**config.mk**
```make
export PLATFORM = asap7
export DESIGN_NAME = crc_stream_engine_flat
export DESIGN_NICKNAME = d
export VERILOG_FILES = /design/src/rtl/crc_stream_engine_if.sv /design/src/rtl/crc_stream_engine.sv /design/src/flat_wrapper.sv
export SDC_FILE = /design/constraint.sdc
export NUM_CORES = 1
export LEC_CHECK = 0
export BUFFER_PORTS_ARGS = -buffer_cell BUFx2_ASAP7_75t_R
export CORE_UTILIZATION = 59
export CORNER = TC
export DETAILED_ROUTE_END_ITERATION = 10
export PLACE_DENSITY_LB_ADDON = 0.05
export SLEW_MARGIN = 20
export SYNTH_ARGS = -nofsm -noshare
export SYNTH_HDL_FRONTEND = slang
export SYNTH_SLANG_ARGS = --single-unit
```
**constraint.sdc**
```tcl
# times in ps, capacitances in fF
create_clock -name clk -period 1035 [get_ports clk]
set_input_delay 258.75 -clock clk [delete_from_list [all_inputs] [get_ports clk]]
set_output_delay 258.75 -clock clk [all_outputs]
set_load 2 [all_outputs]
```
**src/rtl/crc_stream_engine_if.sv**
```systemverilog
// Stream-in / result-out bundle for crc_stream_engine.
// The master drives frames and consumes results; the slave is the engine.
interface crc_stream_engine_if #(
  parameter int CRC_W  = 16,
  parameter int DATA_W = 16,
  parameter int LEN_W  = 16
);
  localparam int NB_W = $clog2(DATA_W / 8) + 1;

  logic              in_valid;
  logic              in_ready;
  logic [DATA_W-1:0] in_data;
  logic              in_sof;
  logic              in_eof;
  logic [NB_W-1:0]   in_nbytes;
  logic [CRC_W-1:0]  crc_expect;

  logic              res_valid;
  logic              res_ready;
  logic [CRC_W-1:0]  res_crc;
  logic [LEN_W-1:0]  res_len;
  logic              res_match;

  modport master (
    output in_valid, in_data, in_sof, in_eof, in_nbytes, crc_expect, res_ready,
    input  in_ready, res_valid, res_crc, res_len, res_match
  );

  modport slave (
    input  in_valid, in_data, in_sof, in_eof, in_nbytes, crc_expect, res_ready,
    output in_ready, res_valid, res_crc, res_len, res_match
  );
endinterface

```
**src/rtl/crc_stream_engine.sv**
```systemverilog
// Parametrised streaming CRC generator/checker.
// Consumes one beat per clock (MSB byte first), folds the whole beat into the
// CRC register combinationally, and holds each frame's result until taken.
module crc_stream_engine #(
  parameter int               CRC_W       = 16,
  parameter int               DATA_W      = 16,
  parameter logic [CRC_W-1:0] POLY        = 'h1021,
  parameter logic [CRC_W-1:0] INIT        = 'hFFFF,
  parameter logic [CRC_W-1:0] XOR_OUT     = 'h0000,
  parameter bit               REFLECT_IN  = 1'b0,
  parameter bit               REFLECT_OUT = 1'b0,
  parameter int               LEN_W       = 16
) (
  input logic                clk,
  input logic                reset_n,
  crc_stream_engine_if.slave bus
);

  localparam int BYTES = DATA_W / 8;
  localparam int NB_W  = $clog2(BYTES) + 1;
  localparam int SUM_W = LEN_W + NB_W;
  localparam logic [SUM_W-1:0] LEN_MAX = SUM_W'({LEN_W{1'b1}});

  typedef enum logic [1:0] {IDLE, ACCUM, RESULT} state_t;

  state_t           state_q;
  logic [CRC_W-1:0] crc_q;
  logic [LEN_W-1:0] len_q;
  logic             in_ready_q;
  logic             res_valid_q;
  logic [CRC_W-1:0] res_crc_q;
  logic [LEN_W-1:0] res_len_q;
  logic             res_match_q;

  logic             accept;
  logic             start;
  logic [NB_W-1:0]  nb_eff;
  logic [CRC_W-1:0] crc_base;
  logic [LEN_W-1:0] len_base;
  logic [CRC_W-1:0] crc_next;
  logic [SUM_W-1:0] len_sum;
  logic [LEN_W-1:0] len_next;
  logic [CRC_W-1:0] crc_final;

  // Fold the first n bytes of a beat (MSB byte first) into the register,
  // one bit at a time with the shift-and-conditional-XOR rule.
  function automatic logic [CRC_W-1:0] crc_bytes(input logic [CRC_W-1:0] c_in,
                                                 input logic [DATA_W-1:0] d,
                                                 input logic [NB_W-1:0]   n);
    logic [CRC_W-1:0] c;
    logic [7:0]       b;
    logic             fb;
    c = c_in;
    for (int i = 0; i < BYTES; i++) begin
      b = d[DATA_W-1-8*i -: 8];
      if (i < int'(n)) begin
        for (int k = 0; k < 8; k++) begin
          fb = c[CRC_W-1] ^ (REFLECT_IN ? b[k] : b[7-k]);
          c  = {c[CRC_W-2:0], 1'b0} ^ (fb ? POLY : '0);
        end
      end
    end
    return c;
  endfunction

  function automatic logic [CRC_W-1:0] bit_reverse(input logic [CRC_W-1:0] c);
    logic [CRC_W-1:0] r;
    for (int i = 0; i < CRC_W; i++) r[i] = c[CRC_W-1-i];
    return r;
  endfunction

  assign accept        = bus.in_valid && in_ready_q;
  assign bus.in_ready  = in_ready_q;
  assign bus.res_valid = res_valid_q;
  assign bus.res_crc   = res_crc_q;
  assign bus.res_len   = res_len_q;
  assign bus.res_match = res_match_q;

  // Per-beat datapath: pick the frame start values, the byte count, and the
  // CRC / length after this beat, plus the finished CRC for an eof beat.
  always_comb begin
    // NOTE: every signal written here gets a default first so no latch is inferred.
    start     = (state_q == IDLE) || bus.in_sof;
    nb_eff    = NB_W'(BYTES);
    crc_base  = crc_q;
    len_base  = len_q;
    if (bus.in_eof && (bus.in_nbytes != '0) && (bus.in_nbytes <= NB_W'(BYTES)))
      nb_eff = bus.in_nbytes;
    if (start) begin
      crc_base = INIT;
      len_base = '0;
    end
    crc_next  = crc_bytes(crc_base, bus.in_data, nb_eff);
    len_sum   = SUM_W'(len_base) + SUM_W'(nb_eff);
    len_next  = (len_sum > LEN_MAX) ? {LEN_W{1'b1}} : len_sum[LEN_W-1:0];
    crc_final = (REFLECT_OUT ? bit_reverse(crc_next) : crc_next) ^ XOR_OUT;
  end

  // Frame FSM: accumulate beats, latch the result on eof, hold it until taken.
  always_ff @(posedge clk or negedge reset_n) begin
    // NOTE: sequential state is updated with non-blocking assignments only.
    if (!reset_n) begin
      state_q     <= IDLE;
      crc_q       <= INIT;
      len_q       <= '0;
      in_ready_q  <= 1'b1;
      res_valid_q <= 1'b0;
      res_crc_q   <= '0;
      res_len_q   <= '0;
      res_match_q <= 1'b0;
    end else begin
      case (state_q)
        IDLE, ACCUM: begin
          if (accept) begin
            if (bus.in_eof) begin
              state_q     <= RESULT;
              crc_q       <= INIT;
              len_q       <= '0;
              in_ready_q  <= 1'b0;
              res_valid_q <= 1'b1;
              res_crc_q   <= crc_final;
              res_len_q   <= len_next;
              res_match_q <= (crc_final == bus.crc_expect);
            end else begin
              state_q <= ACCUM;
              crc_q   <= crc_next;
              len_q   <= len_next;
            end
          end
        end
        RESULT: begin
          if (bus.res_ready) begin
            state_q     <= IDLE;
            in_ready_q  <= 1'b1;
            res_valid_q <= 1'b0;
          end
        end
        default: state_q <= IDLE;
      endcase
    end
  end

endmodule

```
**src/flat_wrapper.sv**
```systemverilog
// flat-port wrapper written by rule: the top's interface ports become plain ports
module crc_stream_engine_flat 
#(
  parameter int               CRC_W       = 16,
  parameter int               DATA_W      = 16,
  parameter logic [CRC_W-1:0] POLY        = 'h1021,
  parameter logic [CRC_W-1:0] INIT        = 'hFFFF,
  parameter logic [CRC_W-1:0] XOR_OUT     = 'h0000,
  parameter bit               REFLECT_IN  = 1'b0,
  parameter bit               REFLECT_OUT = 1'b0,
  parameter int               LEN_W       = 16
)
  (clk, reset_n, bus_in_valid, bus_in_data, bus_in_sof, bus_in_eof, bus_in_nbytes, bus_crc_expect, bus_res_ready, bus_in_ready, bus_res_valid, bus_res_crc, bus_res_len, bus_res_match);
  crc_stream_engine_if #(.CRC_W(CRC_W), .DATA_W(DATA_W), .LEN_W(LEN_W)) bus_i ();
  input logic clk;
  input logic reset_n;
  input wire logic [$bits(bus_i.in_valid)-1:0] bus_in_valid;
  input wire logic [$bits(bus_i.in_data)-1:0] bus_in_data;
  input wire logic [$bits(bus_i.in_sof)-1:0] bus_in_sof;
  input wire logic [$bits(bus_i.in_eof)-1:0] bus_in_eof;
  input wire logic [$bits(bus_i.in_nbytes)-1:0] bus_in_nbytes;
  input wire logic [$bits(bus_i.crc_expect)-1:0] bus_crc_expect;
  input wire logic [$bits(bus_i.res_ready)-1:0] bus_res_ready;
  output wire logic [$bits(bus_i.in_ready)-1:0] bus_in_ready;
  output wire logic [$bits(bus_i.res_valid)-1:0] bus_res_valid;
  output wire logic [$bits(bus_i.res_crc)-1:0] bus_res_crc;
  output wire logic [$bits(bus_i.res_len)-1:0] bus_res_len;
  output wire logic [$bits(bus_i.res_match)-1:0] bus_res_match;
  assign bus_i.in_valid = bus_in_valid;
  assign bus_i.in_data = bus_in_data;
  assign bus_i.in_sof = bus_in_sof;
  assign bus_i.in_eof = bus_in_eof;
  assign bus_i.in_nbytes = bus_in_nbytes;
  assign bus_i.crc_expect = bus_crc_expect;
  assign bus_i.res_ready = bus_res_ready;
  assign bus_in_ready = bus_i.in_ready;
  assign bus_res_valid = bus_i.res_valid;
  assign bus_res_crc = bus_i.res_crc;
  assign bus_res_len = bus_i.res_len;
  assign bus_res_match = bus_i.res_match;
  crc_stream_engine #(.CRC_W(CRC_W), .DATA_W(DATA_W), .POLY(POLY), .INIT(INIT), .XOR_OUT(XOR_OUT), .REFLECT_IN(REFLECT_IN), .REFLECT_OUT(REFLECT_OUT), .LEN_W(LEN_W)) u_core (.clk(clk), .reset_n(reset_n), .bus(bus_i));
endmodule
```
==> results of run 1 <==
## layout make-up
cell class              count  area (sq um)  area share
multi-input cells         386          44.2       0.512
clock buffers              12          1.47      0.0171
repair buffers             80          5.92      0.0686
well taps                  82          2.39      0.0277
tie cells                  69          3.02      0.0350
inverters                  64          2.81      0.0326
clock inverters             4         0.350     0.00405
flip-flops and latches     69          26.2       0.303
## cells by family (layout without fill, tap and decap cells)
family | after synthesis | in the layout | synth area share
compound gates | 167 | 167 | 0.253
xor+xnor | 75 | 75 | 0.160
fa+ha+maj | 1 | 1 | 0.00271
buf+inv | 92 | 160 | 0.0660
flops | 69 | 69 | 0.347
other cells | 1 | 69 | 0.000580
simple gates | 143 | 143 | 0.170
## layout by cell type, fill, tap and decap left out, types with 4 or more instances in the layout
master and count:
BUFx2 74, XOR2x2 24, OA211x2 11, AO22x1 5, AO211x2 4, AND3x1 25
AO21x1 47, TIEHIx1 69, AOI22x1 9, NOR2x1 10, OR4x1 7, BUFx4 9
BUFx3 6, OR3x1 31, NAND2x1 28, DFFASRHQNx1 69, OR2x2 8, OA21x2 36
OAI21x1 18, INVx1 63, XNOR2x2 47, AND2x2 28, AOI21x1 22
## sequential cells by signal (all words and copies together) (netlist names)
| signal | count |
|---|---|
| u_core.bus.in_ready | 1 |
| u_core.bus.res_crc | 16 |
| u_core.bus.res_len | 16 |
| u_core.bus.res_match | 1 |
| u_core.bus.res_valid | 1 |
| u_core.crc_q | 16 |
| u_core.len_q | 16 |
| u_core.state_q | 2 |
## routing by layer
metal	vias to the layer above	track usage
M7	-	0
M6	0	0
M5	0	0.0318
M4	40	0.0291
M3	378	0.210
M2	3039	0.281
M1	2038	-
## per-stage QoR
step	utilization	instance area, sq um	instances
final	0.694	86.3	766
after CTS	0.694	86.3	766
after global placement	0.679	84.5	750
after detailed placement	0.679	84.5	750
after global routing	0.694	86.3	766
after floorplan	-	78.3	616
## path summary, 6_finish.rpt
check                                     startpoint                    end  slack (ps)  depth (start not counted)
worst min register to register  u_core.bus.res_match   u_core.bus.res_match          56                          1
min in group asynchronous                    reset_n  u_core.bus.res_crc[4]         206                          1
worst max register to register     u_core.state_q[0]        u_core.len_q[8]         374                         14
worst min-delay path            u_core.bus.res_match   u_core.bus.res_match          56                          1
max in group asynchronous                    reset_n    u_core.bus.in_ready         655                          2
worst max-delay path                      bus_in_eof        u_core.len_q[8]         222                         16
## worst max-delay path, stage by stage
cell    delay, ps
BUFx2          35
INVx2          26
OR3x1          23
INVx1          14
BUFx3          43
FAx1           46
INVx1          33
OR3x1          45
OR4x1          58
OR3x1          54
OR3x1          48
OR3x1          47
NOR2x1         52
AO21x1         29
AO21x1         19
AND2x2         19
## power groups by stage
stage / Clock (mW) / Combinational (mW) / Sequential (mW)
global route: 0.0612 / 0.265 / 0.136
detailed placement: 0 / 0.253 / 0.137
floorplan: 0 / 0.212 / 0.132
CTS: 0.0587 / 0.253 / 0.134
global placement: 0 / 0.251 / 0.136
finish: 0.0581 / 0.253 / 0.134
==> impl_metrics.py, run 1 <==
metrics = {
    "run_status": {
        "status": "complete, no violations",
    },
    "synth": {
        "ys_seq_elements": 69,
        "syn-instance-count": 548,
        "synth_area_leaders": "DFFASRHQNx1 35%, XNOR2x2 10%, AO21x1 5.5%",
        "synthesis.area_per_instance_sq_um": 0.137,
        "netlist_area_sq_um": 75.3,
        "ys.flop_type": "DFFASRHQNx1",
        "ys_warn_count": 1,
        "seq_area_frac_synth": 0.347,
        "yosysUniqueCellTypes": 41,
        "synth_top_area_share": 0.347,
        "synth_common_cells": "69 x DFFASRHQNx1, 63 x INVx1, 47 x AO21x1, 47 x XNOR2x2, 36 x OA21x2",
        "synth.most_common_cell": "DFFASRHQNx1",
        "async_flop_share": 1.00,
        "yosys.area.top_type": "DFFASRHQNx1",
    },
    "layout": {
        "final_nets": 720,
        "drive_gt1_frac": 0.383,
        "antenna_cells": 0,
        "syn2layout_area_growth_pct": 14.5,
        "fill_cells": 712,
    },
    "sta": {
        "tightest_slew_ps": 187,
        "finalCritPeriodShare": 0.785,
        "whs_ps": 56.0,
        "setup_ws_ps": 222,
        "finalSetupViolCount": 0,
        "relSlewSlack": 0.414,
        "finalHoldViolations": 0,
        "slew_viol_final": 0,
        "fmax_mhz": 1230,
        "setup_tns_ps": 0,
        "fin_skew_ps": 4.44,
        "rsz0062_at_grt": "false",
        "min_period_ps": 813,
    },
    "clock_tree": {
        "cts_root_buffer": "BUFx4",
        "cts-resized-gates": 0,
        "holdBufCountCts": 0,
        "cts_made_buffers": 9,
        "htree_levels": 3,
        "cts_buffer_depth": 2,
        "clk_pin_slew_ps": 22,
        "cts_sinks": 69,
        "worst_skew_pair.late_latency_ps": 64,
        "cts_setup_buffers": 0,
        "cts_tree": "built",
    },
    "power": {
        "p_sw_mw": 0.175,
        "p_comb_frac": 0.568,
        "p_int_mw": 0.270,
        "clkPwrFrac": 0.130,
        "p_leak_nw": 61.7,
        "peakVddDrop_mv": 2.47,
        "seqPwrFrac": 0.302,
        "finalPower_mw": 0.446,
        "power.density_mw_per_mm2": 5160,
        "power.share.switching": 0.394,
    },
    "die": {
        "die-area_sq_um": 177,
        "initial_core_util": 0.606,
        "fp-row-count": 41,
        "num_io_pins": 75,
        "die_w_um": 13.3,
        "fp.dieH_um": 13.3,
        "core_area_sq_um": 124,
    },
    "setup_path": {
        "endpoint_kind": "register",
        "start_kind": "input pin",
        "cp.arrival_ps": 859,
        "critPathKind": "input pin to register",
        "cp_max_fo": 29,
        "critical_path_required_ps": 1081,
    },
    "global_routing": {
        "grt_pass1_vias": 5045,
        "grt_max_degree": 55,
        "grtUsageTotal": 0.111,
        "grt_first_pass_wirelength_um": 2530,
        "grt_overflow": 0,
    },
    "routing": {
        "wl_per_cell_um": 2.06,
        "wl_m2_um": 611,
        "ant_nets": 0,
        "drc": 0,
        "drt_iter0_markers": 150,
        "dr_wl_m4_um": 191,
        "dr.pass1.iters": 3,
        "top_layer": "M5",
        "m3_wirelength_um": 733,
        "vias": 5495,
        "vias_per_cell": 7.17,
        "wl_um": 1580,
    },
    "worst_hold_path": {
        "hp-class": "register to register",
    },
    "placed_design": {
        "routabilityCongestion": 0.577,
        "port_buffers": 74,
        "dp_hpwl_um": 1180,
        "pre_cts_ws_ps": 164,
    },
    "run": {
        "maxCapViolations": 0,
    },
}
(Power assumes the default switching activity.)
==> run 2, diff against run 1 <==
- ABC_AREA: default -> 1
- CORE_UTILIZATION: 59 -> 60
- clock period: 1035 -> 780 ps (I/O delays scaled with it)
==> impl_metrics.py, run 2 <==
metrics = {
    "run_status": {
        "status": "complete, no violations",
    },
    "power": {
        "power.density_mw_per_mm2": 6530,
        "peakVddDrop_mv": 1.52,
        "p_leak_nw": 67.7,
    },
    "setup_path": {
        "slowest_delay_ps": 64,
        "cp_max_fo": 8,
        "cp_slowest_cell": "AND3x1",
        "path_cells": "BUFx2, AOI21x1, INVx1, NOR2x1, NAND2x1, FAx1, AND5x2, NAND2x1, NOR2x1, AND2x2, AND3x1, AND3x1, AND3x1, NAND2x2, AND2x2, OAI22x1",
        "critPathKind": "input pin to register",
        "start_kind": "input pin",
        "critical_path_required_ps": 820,
        "cpMostUsedCell": "AND3x1",
        "cp.arrival_ps": 653,
        "endpoint_kind": "register",
    },
    "sta": {
        "setup_tns_ps": 0,
        "finalHoldViolations": 0,
        "fin_skew_ps": 4.85,
        "slew_viol_final": 0,
        "min_period_ps": 613,
        "tightest_slew_ps": 219,
        "fmax_mhz": 1630,
        "relSlewSlack": 0.315,
        "whs_ps": 56.7,
        "finalCritPeriodShare": 0.786,
        "finalSetupViolCount": 0,
        "rsz0062_at_grt": "false",
    },
    "global_routing": {
        "grt_pass1_vias": 5941,
        "grt_first_pass_wirelength_um": 2820,
        "grtUsageTotal": 0.113,
        "grt_max_degree": 49,
        "grt_overflow": 0,
    },
    "routing": {
        "dr.pass1.iters": 4,
        "wl_per_cell_um": 1.92,
        "ant_nets": 0,
        "vias": 6130,
        "drt_iter0_markers": 114,
        "vias_per_cell": 6.82,
        "wl_um": 1720,
        "wl_m2_um": 597,
        "drc": 0,
        "dr_wl_m4_um": 152,
        "m3_wirelength_um": 916,
    },
    "clock_tree": {
        "cts_tree": "built",
        "cts_made_buffers": 9,
        "cts_setup_buffers": 0,
        "cts_buffer_depth": 2,
        "cts_root_buffer": "BUFx4",
        "cts-resized-gates": 0,
        "clk_pin_slew_ps": 25,
        "htree_levels": 3,
        "holdBufCountCts": 0,
        "cts_sinks": 69,
        "worst_skew_pair.late_latency_ps": 64,
    },
    "layout": {
        "drive_gt1_frac": 0.248,
        "mostFrequentLayoutCells": "92 x INVx1, 83 x AOI21x1, 79 x NOR2x1",
        "final_nets": 847,
        "syn2layout_area_growth_pct": 13.4,
        "final_common_cell": "INVx1",
        "antenna_cells": 0,
    },
    "run": {
        "maxCapViolations": 0,
    },
    "synth": {
        "synth_area_leaders": "DFFASRHQNx1 30%, AOI21x1 11%, OAI21x1 8.9%",
        "async_flop_share": 1.00,
        "ys_warn_count": 1,
        "yosys.area.top_type": "DFFASRHQNx1",
        "netlist_area_sq_um": 86.2,
        "synth.most_common_cell": "INVx1",
        "syn-instance-count": 667,
        "ys.flop_type": "DFFASRHQNx1",
        "synthesis.area_per_instance_sq_um": 0.129,
        "synth_top_area_share": 0.304,
        "seq_area_frac_synth": 0.304,
        "synth_common_cells": "92 x INVx1, 83 x AOI21x1, 79 x NOR2x1",
        "yosysUniqueCellTypes": 35,
        "ys_seq_elements": 69,
    },
    "worst_hold_path": {
        "hp-class": "register to register",
    },
    "die": {
        "initial_core_util": 0.608,
        "die_w_um": 14.0,
        "num_io_pins": 75,
        "fp-row-count": 44,
        "fp.dieH_um": 14.0,
        "die-area_sq_um": 196,
        "core_area_sq_um": 142,
    },
    "placed_design": {
        "dp_hpwl_um": 1380,
        "routabilityCongestion": 0.571,
        "port_buffers": 74,
    },
}
## run 2: changes by cell type after synthesis, sizes merged, moves of 29 or more
cell / delta
NOR2: +70
OAI21: +48
AOI21: +61
NAND2: +30
INV: +30
XNOR2: -32
OA21: -29
## run 2: cell type report
class | instances | area (sq um)
repair buffers | 86 | 6.68
clock buffers | 11 | 1.27
inverters | 94 | 4.14
clock inverters | 5 | 0.408
fillers | 800 | 44.0
well taps | 88 | 2.57
multi-input cells | 477 | 53.5
flip-flops and latches | 69 | 26.2
tie cells | 69 | 3.02
## run 2: kinds of logic (layout without fill, tap and decap cells)
family	after synthesis	after routing	synth area share
AO/OA/AOI/OAI	221	221	0.298
XOR/XNOR	47	47	0.0876
adder cells (fa/ha/maj)	1	1	0.00237
buffers and inverters	120	196	0.0751
flip-flops	69	69	0.304
other	1	69	0.000508
AND/OR/NAND/NOR	208	208	0.233
## run 2: path summary, 6_finish.rpt
| kind | from | to | slack (ps) | cells after the start |
|---|---|---|---|---|
| setup / recovery | bus_in_sof | u_core.len_q[2] | 167 | 16 |
| hold / removal | u_core.len_q[14] | u_core.len_q[14] | 57 | 1 |
| setup reg to reg | u_core.state_q[1] | u_core.len_q[8] | 234 | 15 |
| hold reg to reg | u_core.len_q[14] | u_core.len_q[14] | 57 | 1 |
| max in group asynchronous | reset_n | u_core.crc_q[9] | 462 | 4 |
| min in group asynchronous | reset_n | u_core.bus.res_valid | 141 | 1 |
## run 2: per-stage QoR
step	util	power [mW]	instance area [sq um]	std cells	setup slack [ps]
final	0.689	0.638	97.7	899	167
after global routing	0.689	0.664	97.7	899	153
after CTS	0.687	0.640	97.3	897	170
after detailed placement	0.675	0.569	95.7	881	105
after global placement	0.675	0.563	95.7	881	114
after floorplan	-	0.502	89.2	735	100
## run 2: per-layer routing
layer | share of wire | vias up | track usage
M1 | - | 2381 | -
M2 | 0.35 | 3375 | 0.244
M3 | 0.53 | 316 | 0.245
M4 | 0.088 | 58 | 0.0276
M5 | 0.032 | 0 | 0.0294
M6 | 0 | 0 | 0
M7 | 0 | - | 0
## run 2: report_power, final
part / leakage (nW) / internal (mW) / switching (mW)
Sequential: 11.7 / 0.143 / 0.0208
Combinational: 54.0 / 0.154 / 0.248
Clock: 2.01 / 0.0322 / 0.0400
## run 2: critical path, delay by kind of cell
family,cells,cell delay [ps]
adder cells (fa/ha/maj),1,39
buffers and inverters,2,38
AO/OA/AOI/OAI,2,28
AND/OR/NAND/NOR,11,348
==> run 3, diff against run 2 <==
- CORE_UTILIZATION: 60 -> 54
- clock period: 780 -> 555 ps (I/O delays scaled with it)
==> impl_metrics.py, run 3 (same netlist as run 2, synthesis figures left out) <==
metrics = {
    "sta": {
        "setup_tns_ps": 0,
        "slew_viol_final": 0,
        "finalCritPeriodShare": 0.889,
        "fin_skew_ps": 4.45,
        "min_period_ps": 494,
        "fmax_mhz": 2030,
        "tightest_slew_ps": 195,
        "finalSetupViolCount": 0,
        "finalHoldViolations": 0,
        "setup_ws_ps": 61.4,
        "relSlewSlack": 0.389,
        "rsz0062_at_grt": "false",
    },
    "power": {
        "power.density_mw_per_mm2": 9260,
        "peakVddDrop_mv": 2.15,
        "p_leak_nw": 73.1,
    },
    "die": {
        "num_io_pins": 75,
        "core_area_sq_um": 156,
        "die_w_um": 14.6,
        "initial_core_util": 0.552,
        "fp.dieH_um": 14.6,
        "die-area_sq_um": 214,
        "fp-row-count": 46,
    },
    "clock_tree": {
        "cts_made_buffers": 9,
        "cts_sinks": 69,
        "worst_skew_pair.late_latency_ps": 64,
        "htree_levels": 3,
        "cts_tree": "built",
        "cts_setup_buffers": 0,
        "cts-resized-gates": 0,
        "cts_buffer_depth": 2,
        "clk_pin_slew_ps": 23,
        "cts_root_buffer": "BUFx4",
        "holdBufCountCts": 0,
    },
    "placed_design": {
        "port_buffers": 74,
        "routabilityCongestion": 0.578,
        "dp_hpwl_um": 1490,
        "pre_cts_ws_ps": -2.07,
    },
    "setup_path": {
        "endpoint_kind": "register",
        "critical_path_required_ps": 600,
        "critPathKind": "input pin to register",
        "cp.arrival_ps": 539,
        "start_kind": "input pin",
        "cp_max_fo": 22,
    },
    "routing": {
        "wl_m2_um": 665,
        "ant_nets": 0,
        "drt_iter0_markers": 136,
        "vias": 6358,
        "wl_um": 1860,
        "m3_wirelength_um": 983,
        "wl_per_cell_um": 2.00,
        "drc": 0,
        "dr.pass1.iters": 4,
        "vias_per_cell": 6.84,
        "dr_wl_m4_um": 161,
    },
    "layout": {
        "mostFrequentLayoutCells": "91 x INVx1, 83 x AOI21x1, 77 x NOR2x1",
        "antenna_cells": 0,
        "syn2layout_area_growth_pct": 17.1,
        "final_common_cell": "INVx1",
        "fill_cells": 928,
        "final_nets": 874,
        "drive_gt1_frac": 0.277,
        "multi_input_area_sq_um": 54.2,
        "regArea_sq_um": 26.2,
    },
    "global_routing": {
        "grt_pass1_vias": 5988,
        "grt_overflow": 0,
        "grtUsageTotal": 0.110,
        "grt_first_pass_wirelength_um": 2990,
        "grt_max_degree": 34,
    },
    "worst_hold_path": {
        "hp-class": "register to register",
    },
    "run_status": {
        "status": "complete, no violations",
    },
    "run": {
        "maxCapViolations": 0,
    },
}
[run 3: changes by cell type in the layout (fill, tap and decap cells not counted)]
cell | before | now
AND2x2 | 27 | 19
AND2x4 | 3 | 11
BUFx10 | 2 | 1
BUFx3 | 10 | 37
BUFx6f | 0 | 2
INVx1 | 92 | 91
INVx3 | 3 | 1
INVx4 | 1 | 2
INVx5 | 1 | 2
NAND2x1 | 52 | 51
NAND2x2 | 6 | 7
NOR2x1 | 79 | 77
NOR2x2 | 1 | 3
[run 3: layer usage]
| layer | vias to the layer above | part of all wire | track usage |
|---|---|---|---|
| M7 | - | 0 | 0 |
| M6 | 0 | 0 | 0 |
| M5 | 2 | 0.028 | 0.0270 |
| M4 | 64 | 0.086 | 0.0236 |
| M3 | 313 | 0.53 | 0.240 |
| M2 | 3544 | 0.36 | 0.243 |
| M1 | 2435 | - | - |
[run 3: critical path: stages]
cell and delay (ps):
BUFx2 15, AOI21x1 17, BUFx6f 35, NAND2x1 22, XNOR2x2 45, XOR2x2 43
XNOR2x2 42, AOI21x1 41, NOR3x1 24, OAI21x1 20, AOI21x1 14, NOR2x1 15
NAND2x1 10, NOR2x1 16, NAND2x1 12, OAI21x1 13
[run 3: final timing paths]
kind | startpoint | endpoint | slack (ps) | depth (start not counted)
worst max register to register | u_core.state_q[0] | u_core.bus.res_match | 67 | 15
max in group asynchronous | reset_n | u_core.bus.res_len[0] | 333 | 2
worst min-delay path | u_core.len_q[14] | u_core.len_q[14] | 56 | 1
min in group asynchronous | reset_n | u_core.bus.res_len[10] | 99 | 1
worst min register to register | u_core.len_q[14] | u_core.len_q[14] | 56 | 1
worst max-delay path | bus_in_sof | u_core.bus.res_match | 61 | 16
[run 3: stage by stage]
| stage | instance area [sq um] | utilization | power, mW | hold slack, ps | instances |
|---|---|---|---|---|---|
| after floorplan | 89.9 | - | 0.708 | 54.8 | 735 |
| after global placement | 99.1 | 0.634 | 0.822 | 56.4 | 914 |
| after detailed placement | 99.1 | 0.634 | 0.830 | 56.9 | 914 |
| after CTS | 101 | 0.646 | 0.938 | 56.2 | 930 |
| after global routing | 101 | 0.646 | 0.973 | 57.2 | 930 |
| final | 101 | 0.646 | 0.935 | 55.6 | 930 |
[run 3: layout make-up]
type / instances / area share
multi-input cells: 477 / 0.536
flip-flops and latches: 69 / 0.259
repair buffers: 113 / 0.0884
inverters: 94 / 0.0416
tie cells: 69 / 0.0299
well taps: 92 / 0.0266
clock buffers: 12 / 0.0146
clock inverters: 4 / 0.00347
[run 3: report_power, final]
part           internal (mW)  leakage, nW  switching [mW]  total, mW
Combinational          0.239         59.2           0.357      0.596
Clock                 0.0521         2.27          0.0569      0.109
Sequential             0.201         11.7          0.0286      0.229
